## config.mk

```make
export PLATFORM = asap7
export DESIGN_NAME = uart_cmd_parser
export DESIGN_NICKNAME = d
export VERILOG_FILES = /design/src/rtl/uart_cmd_parser.sv
export SDC_FILE = /design/constraint.sdc
export NUM_CORES = 1
export LEC_CHECK = 0
export ABC_CLOCK_PERIOD_IN_PS = 525
export BUFFER_PORTS_ARGS = -buffer_cell BUFx2_ASAP7_75t_R
export CAP_MARGIN = 20
export CORE_MARGIN = 3
export CORE_UTILIZATION = 55
export CORNER = BC
export DETAILED_ROUTE_END_ITERATION = 8
export GPL_ROUTABILITY_DRIVEN = 1
export PLACE_DENSITY = 0.76
export SLEW_MARGIN = 15
export SYNTH_ARGS = -nofsm -noshare
export SYNTH_HDL_FRONTEND = slang
export SYNTH_SLANG_ARGS = --single-unit
```

## constraint.sdc

```tcl
# times in ps, capacitances in fF
create_clock -name Clk -period 525 [get_ports Clk]
set_input_delay 0 -clock Clk [delete_from_list [all_inputs] [get_ports Clk]]
set_output_delay 0 -clock Clk [all_outputs]
set_load 0.5 [all_outputs]
```

## src/rtl/uart_cmd_parser.sv

```systemverilog
// Assembles 4-byte command frames (header, addr, data, addr^data) from a UART
// byte stream into register-write strobes, flagging bad checksums and stalls.
module uart_cmd_parser #(
  parameter logic [7:0] HEADER  = 8'h55,
  parameter int         TIMEOUT = 1_000_000
) (
  input  logic       Clk,
  input  logic       Reset_n,
  input  logic [7:0] Rx_Data,
  input  logic       Rx_Done,
  output logic       Wr_En,
  output logic [7:0] Wr_Addr,
  output logic [7:0] Wr_Data,
  output logic       Frame_Err,
  output logic [1:0] Err_Code,
  output logic       Busy
);

  localparam int CNT_W = $clog2(TIMEOUT + 1);
  localparam logic [CNT_W-1:0] CNT_LAST = CNT_W'(TIMEOUT - 1);

  typedef enum logic [1:0] {
    IDLE     = 2'd0,
    GET_ADDR = 2'd1,
    GET_DATA = 2'd2,
    GET_CHK  = 2'd3
  } state_t;

  state_t           state_reg, state_next;
  logic [CNT_W-1:0] cnt_reg, cnt_next, cnt_inc;
  logic [7:0]       addr_reg, addr_next;
  logic [7:0]       data_reg, data_next;
  logic             wr_en_reg, wr_en_next;
  logic [7:0]       wr_addr_reg, wr_addr_next;
  logic [7:0]       wr_data_reg, wr_data_next;
  logic             frame_err_reg, frame_err_next;
  logic [1:0]       err_code_reg, err_code_next;
  logic             busy_reg;
  logic             timeout;

  // The stall fires when the count is about to reach TIMEOUT-1; a byte
  // arriving in that same cycle takes priority and restarts the count.
  assign cnt_inc = cnt_reg + CNT_W'(1);
  assign timeout = (state_reg != IDLE) && !Rx_Done && (cnt_inc == CNT_LAST);

  always_ff @(posedge Clk or negedge Reset_n) begin
    if (!Reset_n) begin
      state_reg     <= IDLE;
      cnt_reg       <= '0;
      addr_reg      <= 8'h00;
      data_reg      <= 8'h00;
      wr_en_reg     <= 1'b0;
      wr_addr_reg   <= 8'h00;
      wr_data_reg   <= 8'h00;
      frame_err_reg <= 1'b0;
      err_code_reg  <= 2'b00;
      busy_reg      <= 1'b0;
    end else begin
      state_reg     <= state_next;
      cnt_reg       <= cnt_next;
      addr_reg      <= addr_next;
      data_reg      <= data_next;
      wr_en_reg     <= wr_en_next;
      wr_addr_reg   <= wr_addr_next;
      wr_data_reg   <= wr_data_next;
      frame_err_reg <= frame_err_next;
      err_code_reg  <= err_code_next;
      busy_reg      <= (state_next != IDLE);
    end
  end

  always_comb begin
    state_next     = state_reg;
    cnt_next       = cnt_inc;
    addr_next      = addr_reg;
    data_next      = data_reg;
    wr_en_next     = 1'b0;
    wr_addr_next   = wr_addr_reg;
    wr_data_next   = wr_data_reg;
    frame_err_next = 1'b0;
    err_code_next  = err_code_reg;

    case (state_reg)
      IDLE: begin
        cnt_next = '0;
        if (Rx_Done && (Rx_Data == HEADER)) begin
          state_next = GET_ADDR;
        end
      end
      GET_ADDR: begin
        if (Rx_Done) begin
          addr_next  = Rx_Data;
          cnt_next   = '0;
          state_next = GET_DATA;
        end
      end
      GET_DATA: begin
        if (Rx_Done) begin
          data_next  = Rx_Data;
          cnt_next   = '0;
          state_next = GET_CHK;
        end
      end
      GET_CHK: begin
        if (Rx_Done) begin
          cnt_next   = '0;
          state_next = IDLE;
          if (Rx_Data == (addr_reg ^ data_reg)) begin
            wr_en_next   = 1'b1;
            wr_addr_next = addr_reg;
            wr_data_next = data_reg;
          end else begin
            frame_err_next = 1'b1;
            err_code_next  = 2'b01;
          end
        end
      end
      default: begin
        state_next = IDLE;
        cnt_next   = '0;
      end
    endcase

    if (timeout) begin
      state_next     = IDLE;
      cnt_next       = '0;
      frame_err_next = 1'b1;
      err_code_next  = 2'b10;
    end
  end

  assign Wr_En     = wr_en_reg;
  assign Wr_Addr   = wr_addr_reg;
  assign Wr_Data   = wr_data_reg;
  assign Frame_Err = frame_err_reg;
  assign Err_Code  = err_code_reg;
  assign Busy      = busy_reg;

endmodule

```

## asap7_excerpts/config.mk

```make
# Some lines of asap7/config.mk
# A value set with ?= is a default, which the design's own settings replace.
export DONT_USE_CELLS          = *x1p*_ASAP7* *xp*_ASAP7*
export DONT_USE_CELLS          += SDF* ICG*
export IO_PLACER_H             ?= M4
export IO_PLACER_V             ?= M5
export MIN_ROUTING_LAYER       ?= M2
export MIN_CLK_ROUTING_LAYER   ?= M4
export MAX_ROUTING_LAYER       ?= M7
```

## asap7_excerpts/tech.lef

```lef
# Some lines of asap7/lef/asap7_tech_1x_201209.lef
LAYER M2
  TYPE ROUTING ;
  DIRECTION HORIZONTAL ;
  WIDTH 0.018 ;
  PITCH 0.045 0.036 ;
END M2
LAYER M3
  TYPE ROUTING ;
  DIRECTION VERTICAL ;
  PITCH 0.036 ;
  WIDTH 0.018 ;
END M3
LAYER M4
  TYPE ROUTING ;
  DIRECTION HORIZONTAL ;
  PITCH 0.048 ;
  WIDTH 0.024 ;
END M4
LAYER M5
  TYPE ROUTING ;
  DIRECTION VERTICAL ;
  PITCH 0.048 ;
  WIDTH 0.024 ;
END M5
LAYER M6
  TYPE ROUTING ;
  DIRECTION HORIZONTAL ;
  PITCH 0.064 ;
  WIDTH 0.032 ;
END M6
LAYER M7
  TYPE ROUTING ;
  DIRECTION VERTICAL ;
  PITCH 0.064 ;
  WIDTH 0.032 ;
  TYPE ROUTING ;
  DIRECTION VERTICAL ;
END M7
# Some lines of asap7/lef/asap7sc7p5t_28_R_1x_220121a.lef
SITE asap7sc7p5t
  CLASS CORE ;
  SIZE 0.054 BY 0.270 ;
END asap7sc7p5t
```

## asap7_excerpts/setRC.tcl

```tcl
# Some lines of asap7/setRC.tcl
# kohm/um and fF/um, for estimates until the routed wires are extracted.
set_layer_rc -layer M2 -resistance 4.62311E-02 -capacitance 1.84542E-01
set_layer_rc -layer M3 -resistance 3.63251E-02 -capacitance 1.53955E-01
set_layer_rc -layer M4 -resistance 2.03083E-02 -capacitance 1.89434E-01
set_layer_rc -layer M5 -resistance 1.93005E-02 -capacitance 1.71593E-01
set_layer_rc -layer M6 -resistance 1.18619E-02 -capacitance 1.76146E-01
set_layer_rc -layer M7 -resistance 1.25311E-02 -capacitance 1.47030E-01
set_wire_rc -signal -resistance 3.23151E-02 -capacitance 1.73323E-01
set_wire_rc -clock -resistance 5.13971E-02 -capacitance 1.44549E-01
```

## asap7_excerpts/cells.lib

```liberty
/* An excerpt, not the whole library; the values are those that the flow read. It holds, for a
   selection of cell families, the type with the most total area after synthesis. Some cells of the
   worst setup path after layout are included. Some of that path's arcs have their delay table, with
   only the index points near the path's slews and loads. All files have the units and conditions of
   the first. Everything else is left out. */
/* asap7/lib/NLDM/asap7sc7p5t_INVBUF_RVT_FF_nldm_220122.lib.gz */
library (asap7sc7p5t_INVBUF_RVT_FF_nldm_211120) {
  delay_model : table_lookup;
  capacitive_load_unit (1,ff);
  leakage_power_unit : "1pW";
  time_unit : "1ps";
  voltage_unit : "1V";
  nom_temperature : 0;
  nom_voltage : 0.77;
  operating_conditions (PVT_0P77V_0C) {
    process : 1;
    temperature : 0;
    voltage : 0.77;
  }
  lu_table_template (delay_template_7x7_x1) {
    variable_1 : input_net_transition;
    variable_2 : total_output_net_capacitance;
  }
  cell (INVx1_ASAP7_75t_R) {
    area : 0.04374;
    pin (Y) {
      direction : output;
      function : "!A";
      timing () {
        related_pin : "A";
        timing_sense : negative_unate;
        timing_type : combinational;
        cell_fall (delay_template_7x7_x1) {
          index_1 ("5, 10");
          index_2 ("1.44, 2.88");
          values ( \
            "6.37879, 9.72935", \
            "7.93671, 11.3697" \
          );
        }
      }
    }
    pin (A) {
      direction : input;
      capacitance : 0.683716;
    }
  }
}
/* asap7/lib/NLDM/asap7sc7p5t_OA_RVT_FF_nldm_211120.lib.gz */
library (asap7sc7p5t_OA_RVT_FF_nldm_211120) {
  cell (OA21x2_ASAP7_75t_R) {
    area : 0.10206;
    leakage_power () {
      value : 118.393;
    }
    pin (Y) {
      direction : output;
      function : "(A1 * B) + (A2 * B)";
    }
    pin (A1) {
      direction : input;
      capacitance : 0.618357;
    }
    pin (A2) {
      direction : input;
      capacitance : 0.64849;
    }
    pin (B) {
      direction : input;
      capacitance : 0.636321;
    }
  }
}
/* asap7/lib/NLDM/asap7sc7p5t_SIMPLE_RVT_FF_nldm_211120.lib.gz */
library (asap7sc7p5t_SIMPLE_RVT_FF_nldm_250407) {
  lu_table_template (delay_template_7x7) {
    variable_1 : input_net_transition;
    variable_2 : total_output_net_capacitance;
  }
  cell (AND2x4_ASAP7_75t_R) {
    area : 0.1458;
    pin (Y) {
      direction : output;
      function : "(A * B)";
      timing () {
        related_pin : "A";
        timing_sense : positive_unate;
        timing_type : combinational;
        cell_fall (delay_template_7x7) {
          index_1 ("40, 80");
          index_2 ("2.88, 5.76");
          values ( \
            "24.3851, 26.717", \
            "31.6507, 34.1595" \
          );
        }
      }
    }
    pin (A) {
      direction : input;
      capacitance : 1.12829;
    }
    pin (B) {
      direction : input;
      capacitance : 1.0873;
    }
  }
  cell (NOR2x1_ASAP7_75t_R) {
    area : 0.08748;
    cell_leakage_power : 45.8729;
    leakage_power () {
      value : 45.8729;
    }
    pin (Y) {
      direction : output;
      function : "(!A * !B)";
    }
    pin (A) {
      direction : input;
      capacitance : 1.08944;
    }
    pin (B) {
      direction : input;
      capacitance : 1.10419;
    }
  }
  cell (OR4x2_ASAP7_75t_R) {
    area : 0.11664;
    pin (Y) {
      direction : output;
      function : "(A) + (B) + (C) + (D)";
      timing () {
        related_pin : "C";
        timing_sense : positive_unate;
        timing_type : combinational;
        cell_fall (delay_template_7x7) {
          index_1 ("20, 40");
          index_2 ("2.88, 5.76");
          values ( \
            "37.0467, 42.2917", \
            "40.4303, 45.6838" \
          );
        }
      }
    }
    pin (A) {
      direction : input;
      capacitance : 0.656953;
    }
    pin (B) {
      direction : input;
      capacitance : 0.61397;
    }
    pin (C) {
      direction : input;
      capacitance : 0.611683;
    }
    pin (D) {
      direction : input;
      capacitance : 0.629715;
    }
  }
  cell (XOR2x2_ASAP7_75t_R) {
    area : 0.16038;
    cell_leakage_power : 157.72;
    leakage_power () {
      value : 157.72;
    }
    pin (Y) {
      direction : output;
      function : "(A * !B) + (!A * B)";
    }
    pin (A) {
      direction : input;
      capacitance : 0.995826;
    }
    pin (B) {
      direction : input;
      capacitance : 1.08174;
    }
  }
}
/* asap7/lib/NLDM/asap7sc7p5t_SEQ_RVT_FF_nldm_220123.lib */
library (asap7sc7p5t_SEQ_RVT_FF_nldm_220123) {
  lu_table_template (delay_template_7x7) {
    variable_1 : input_net_transition;
    variable_2 : total_output_net_capacitance;
  }
  cell (DFFASRHQNx1_ASAP7_75t_R) {
    area : 0.37908;
    leakage_power () {
      value : 190.671;
    }
    pin (QN) {
      direction : output;
      function : "IQN";
      timing () {
        related_pin : "CLK";
        timing_sense : non_unate;
        timing_type : rising_edge;
        cell_fall (delay_template_7x7) {
          index_1 ("10, 20, 40");
          index_2 ("2.88, 5.76, 11.52");
          values ( \
            "48.2945, 57.9249, 73.4601", \
            "51.0991, 60.73, 76.2625", \
            "55.2367, 64.8754, 80.4174" \
          );
        }
      }
    }
    pin (CLK) {
      direction : input;
      capacitance : 0.503152;
    }
    pin (D) {
      direction : input;
      capacitance : 0.623429;
    }
    pin (RESETN) {
      direction : input;
      capacitance : 0.802909;
    }
    pin (SETN) {
      direction : input;
      capacitance : 1.16446;
    }
    ff (IQN,IQNN) {
      clear : "!SETN";
      clocked_on : "CLK";
      next_state : "!D";
      preset : "!RESETN";
    }
  }
}
```

# The excerpt's cells in the synthesized netlist
# synth_cells_by_type
lib_cell,count,area_um2
DFFASRHQNx1,59,22.366
XOR2x2,15,2.406
NOR2x1,23,2.012
OA21x2,19,1.939
INVx1,36,1.575
OR4x2,3,0.350
AND2x4,2,0.292
types not in the excerpt (24),125,12.918
total,282,43.857

# Worst setup path after layout, arc by arc
# Loads are pin plus wire capacitance. Wire resistance can move a delay away from a plain table lookup.
# layout_launch
path_kind,reg2reg
launch_clock_arrival_ps,43.3
# layout_arcs
lib_cell,pins,edges,input_wire_delay_ps,input_slew_ps,load_cap_fF,arc_delay_ps,t_out_ps
DFFASRHQNx1,CLK -> QN,rise -> fall,0.0,20.7,5.73,60.6,103.9
OR5x2,A -> Y,fall -> fall,0.4,41.4,5.11,49.1,153.3
OR4x2,C -> Y,fall -> fall,0.6,24.9,4.34,40.3,194.3
OR5x1,E -> Y,fall -> fall,0.4,20.6,2.99,42.4,237.1
XOR2x2,B -> Y,fall -> rise,0.2,23.8,1.46,29.2,266.5
INVx1,A -> Y,rise -> fall,0.1,9.2,1.65,8.1,274.7
OR5x1,B -> Y,fall -> fall,0.1,10.6,8.10,50.9,325.7
AND2x4,A -> Y,fall -> fall,1.0,50.7,0.65,24.5,351.2
# layout_path_end
arrival_time_ps,351.2
required_ps,565.3
slack_ps,214.1

==> metrics.log <==
INFO  metric syn_area = 43.9 sq um
INFO  metric via_count = 2937
INFO  metric routed_wirelength = 797 microns
INFO  metric grt_setup_unrepaired = no
INFO  metric postSynthCellCount = 282
INFO  metric slew_headroom = 33.4%
INFO  metric cts_max_path_buffers = 2
INFO  metric synth-xor-area-share = 10.2%
INFO  metric setup_tns = 0 ps
INFO  metric groute.layer.m3.usage = between 7 and 8%
INFO  metric crit_path_max_incr_delay = 61 ps
INFO  metric synth-compound-area-share = 11.9%
INFO  metric std_cell_rows = 32
INFO  metric layoutNonFillerInstCount = 475
INFO  metric start_kind = flip-flop
INFO  metric drt_first_pass_iters = 4
INFO  metric yosys.area.top_type = DFFASRHQNx1_ASAP7_75t_R
INFO  metric pwr_density_cell = about 11000 nW/um^2
INFO  metric layout-area-overhead-vs-synth = 23.1%
INFO  metric worst_hold_path_type = primary input to flip-flop
INFO  metric yosys.cell_types.count = 31
INFO  metric grtUsageTotal = roughly 4.5%
INFO  metric fin_total_pwr = 0.588 mW
INFO  metric timing.critical_path.mode_cell = OR5x1_ASAP7_75t_R
INFO  metric cts_tree = done
INFO  metric yosysWarningCount = 1
INFO  metric grt_util_m4 = under 10%
INFO  metric post_dp_cell_area = roughly 50 sq um
INFO  metric clk_transition_reported_paths = 21 ps
INFO  metric critical_path.max_fanout = 8
INFO  metric post_drt_via_cell_ratio = 6.18
INFO  metric post-route-period-util = between 50% and 60%
INFO  metric share_of_total_power_in_combinational_logic = 37.7%
INFO  metric cts_hold_repair.buffers = 34
INFO  metric max_freq = 3220 MHz
INFO  metric combinational_family_with_the_most_area_after_synthesis = simple AND/OR/NAND/NOR gates
INFO  metric dpl.hpwl = 568 microns
INFO  metric dp_cells = 425
INFO  metric sequence_of_cells_on_the_critical_path = OR5x2, OR4x2, OR5x1, XOR2x2, INVx1, OR5x1, AND2x4
INFO  metric detailed_routing_wirelength_on_m2 = 302 microns
INFO  metric cts-htree-levels = 3
INFO  metric die-height = 14.9 microns
INFO  metric grt.m2_usage = 10.3%
INFO  metric yosysSeqAreaShare = just over 50%
INFO  metric synth.most_common_cell = DFFASRHQNx1_ASAP7_75t_R
INFO  metric finalWeightedCongestion = 0.554
INFO  metric pwr-share-clk = roughly 23%
INFO  metric coreArea = 76.5 sq um
INFO  metric postSynth.asyncResetShare = 100%
INFO  metric m4WireLength = 93 microns
INFO  metric rrSetupSlack = around 210 ps
INFO  metric final-max-slew-violation-count = 0
INFO  metric timing.critical_path.slowest_stage_cell = DFFASRHQNx1_ASAP7_75t_R
INFO  metric internal_power = 0.399 mW
INFO  metric cts_post_setup_buffers_inserted = 0
INFO  metric synthesis.area_per_instance = about 0.16 sq um
INFO  metric tritoncts.num_buffers = 9
INFO  metric synth-adder-area-share = 0%
INFO  metric clk-insertion-delay-late = about 45 ps
INFO  metric worst-endpoint-arrival = roughly 350 ps
INFO  metric drc_errors = 0
INFO  metric grt_overflow_total = 0
INFO  metric cellLeakagePower = 27.0 nW
INFO  metric initial_utilization = 57.3%
INFO  metric ios = 32
INFO  metric antenna_left = 0
INFO  metric fraction_of_layout_instances_using_a_drive_strength_above_1 = 38.4%
INFO  metric power_switching_share = 32.1%
INFO  metric max_cap_violations = 0
INFO  metric die-area = 223 sq um
INFO  metric worst_hold_slack = around 5.7 ps
INFO  metric setup_viol_count_final = 0
INFO  metric peakVddDrop = between 2000 and 3000 uV
INFO  metric post_cts.resized_instances = 0
INFO  metric yosys.area_share.simple = 21.3%
INFO  metric report.final.hold_viol_count = 0
INFO  metric antenna_cells = 0
INFO  metric synthTopCellsByArea = DFFASRHQNx1_ASAP7_75t_R (51%), XOR2x2_ASAP7_75t_R (5.5%), XNOR2x2_ASAP7_75t_R (4.8%)
INFO  metric final_nets = 418
INFO  metric global_route_wire_length_before_repair = between 1 and 1.5 mm
INFO  metric io_buffers = 31
INFO  metric worst-setup-path-type = flip-flop to flip-flop
INFO  metric route.m3.wl = 366 microns
INFO  metric largest_register_ff_count = 20
INFO  metric total_switching_power = 0.189 mW
INFO  metric largest_net_degree_at_the_start_of_global_routing = 60
INFO  metric tightestPinTransition = 213 ps
INFO  metric cts.sink_count = 59
INFO  metric vias_in_the_first_global_route = 2735
INFO  metric drt_iter0_drc = 79
INFO  metric required = 565 ps
INFO  metric ys_dominant_reg_cell = DFFASRHQNx1_ASAP7_75t_R
INFO  metric run_status = finished clean
INFO  metric post-route-min-period = 311 ps
INFO  metric final_cell_area = 54.0 sq um
INFO  metric synth_top_area_share = 51.0%
INFO  metric top_usage_layer = M2
INFO  metric ctsRootBufferMaster = BUFx2_ASAP7_75t_R
INFO  metric power.sequential.fraction = 39.4%
INFO  metric wl_per_cell = 1.68 microns
INFO  metric yosys_register_bits = 59
INFO  metric synth.cells.most_frequent = DFFASRHQNx1_ASAP7_75t_R (59), INVx1_ASAP7_75t_R (36), NOR2x1_ASAP7_75t_R (23), NAND2x1_ASAP7_75t_R (19), OA21x2_ASAP7_75t_R (19)
INFO  metric timing.critical_path.to_type = flip-flop
INFO  metric clock-skew-final = around 3.9 ps
INFO  metric floorplan.die.width = ~15 microns
## power groups by stage
stage	Clock [mW]	Sequential (mW)	Combinational, mW
floorplan	0	0.227	0.176
detailed placement	0	0.236	0.202
finish	0.135	0.232	0.221
global placement	0	0.235	0.200
CTS	0.135	0.232	0.221
global route	0.141	0.236	0.233
## per-layer routing
metal	part of all wire [%]	vias to the layer above
M7	0	-
M6	0	0
M5	4.3	0
M4	12	28
M3	46	158
M2	38	1638
M1	-	1113
## critical path: cells and delay by family, from the launching register on
kind | cells | cell delay (ps)
flip-flops | 1 | 61
XOR/XNOR | 1 | 29
AND/OR/NAND/NOR | 5 | 207
buffers and inverters | 1 | 8
## worst paths after layout
| check | from | to | cells after the start |
|---|---|---|---|
| setup / recovery | cnt_reg[0] | state_reg[1] | 7 |
| hold / removal | Rx_Done | cnt_reg[11] | 4 |
| setup reg to reg | cnt_reg[0] | state_reg[1] | 7 |
| hold reg to reg | Err_Code[1] | Err_Code[1] | 1 |
| max in group asynchronous | Reset_n | Busy | 3 |
| min in group asynchronous | Reset_n | Wr_Data[5] | 3 |
## cell families (layout without fill, tap and decap cells)
group | count (synthesis) | in the layout
AOI/OAI and AO/OA | 50 | 50
xor gates and xnor gates | 28 | 28
buffers and inverters | 46 | 117
DFF | 59 | 59
other | 1 | 59
and+or+nand+nor | 98 | 98
## area by class of cell
type | count | area, sq um
Timing Repair Buffer | 66 | 4.81
Sequential cell | 59 | 22.4
Fill cell | 420 | 22.5
Multi-Input combinational cell | 176 | 19.1
Clock buffer | 15 | 1.72
Inverter | 36 | 1.57
Tap cell | 64 | 1.87
Tie cell | 59 | 2.58
## per-stage QoR
| stage | util, % | setup slack [ps] |
|---|---|---|
| floorplan | - | 238 |
| global placement | 65.0 | 222 |
| detailed placement | 65.0 | 218 |
| CTS | 70.5 | 214 |
| global route | 70.6 | 206 |
| finish | 70.6 | 214 |
## cell usage in the layout (no fill, tap or decap)
master and instances:
DFFASRHQNx1_ASAP7_75t_R 59, OAI21x1_ASAP7_75t_R 8, AND4x2_ASAP7_75t_R 1, AO21x1_ASAP7_75t_R 18
AND4x1_ASAP7_75t_R 5, OR5x2_ASAP7_75t_R 1, XOR2x2_ASAP7_75t_R 15, BUFx8_ASAP7_75t_R 3
AOI21x1_ASAP7_75t_R 2, AOI221x1_ASAP7_75t_R 1, OA211x2_ASAP7_75t_R 1, OA31x2_ASAP7_75t_R 1
TIEHIx1_ASAP7_75t_R 59, OR4x2_ASAP7_75t_R 3, OR3x1_ASAP7_75t_R 5, OR2x2_ASAP7_75t_R 4
NOR2x1_ASAP7_75t_R 23, XNOR2x2_ASAP7_75t_R 13, INVx1_ASAP7_75t_R 36, OR4x1_ASAP7_75t_R 3
BUFx2_ASAP7_75t_R 76, AND3x2_ASAP7_75t_R 1, AND5x1_ASAP7_75t_R 5, AND2x2_ASAP7_75t_R 15
NAND2x1_ASAP7_75t_R 19, OR5x1_ASAP7_75t_R 4, NAND3x1_ASAP7_75t_R 1, OA21x2_ASAP7_75t_R 19
OR3x4_ASAP7_75t_R 1, BUFx12_ASAP7_75t_R 2, AND3x1_ASAP7_75t_R 5, AND2x4_ASAP7_75t_R 2
(Power assumes the default switching activity.)
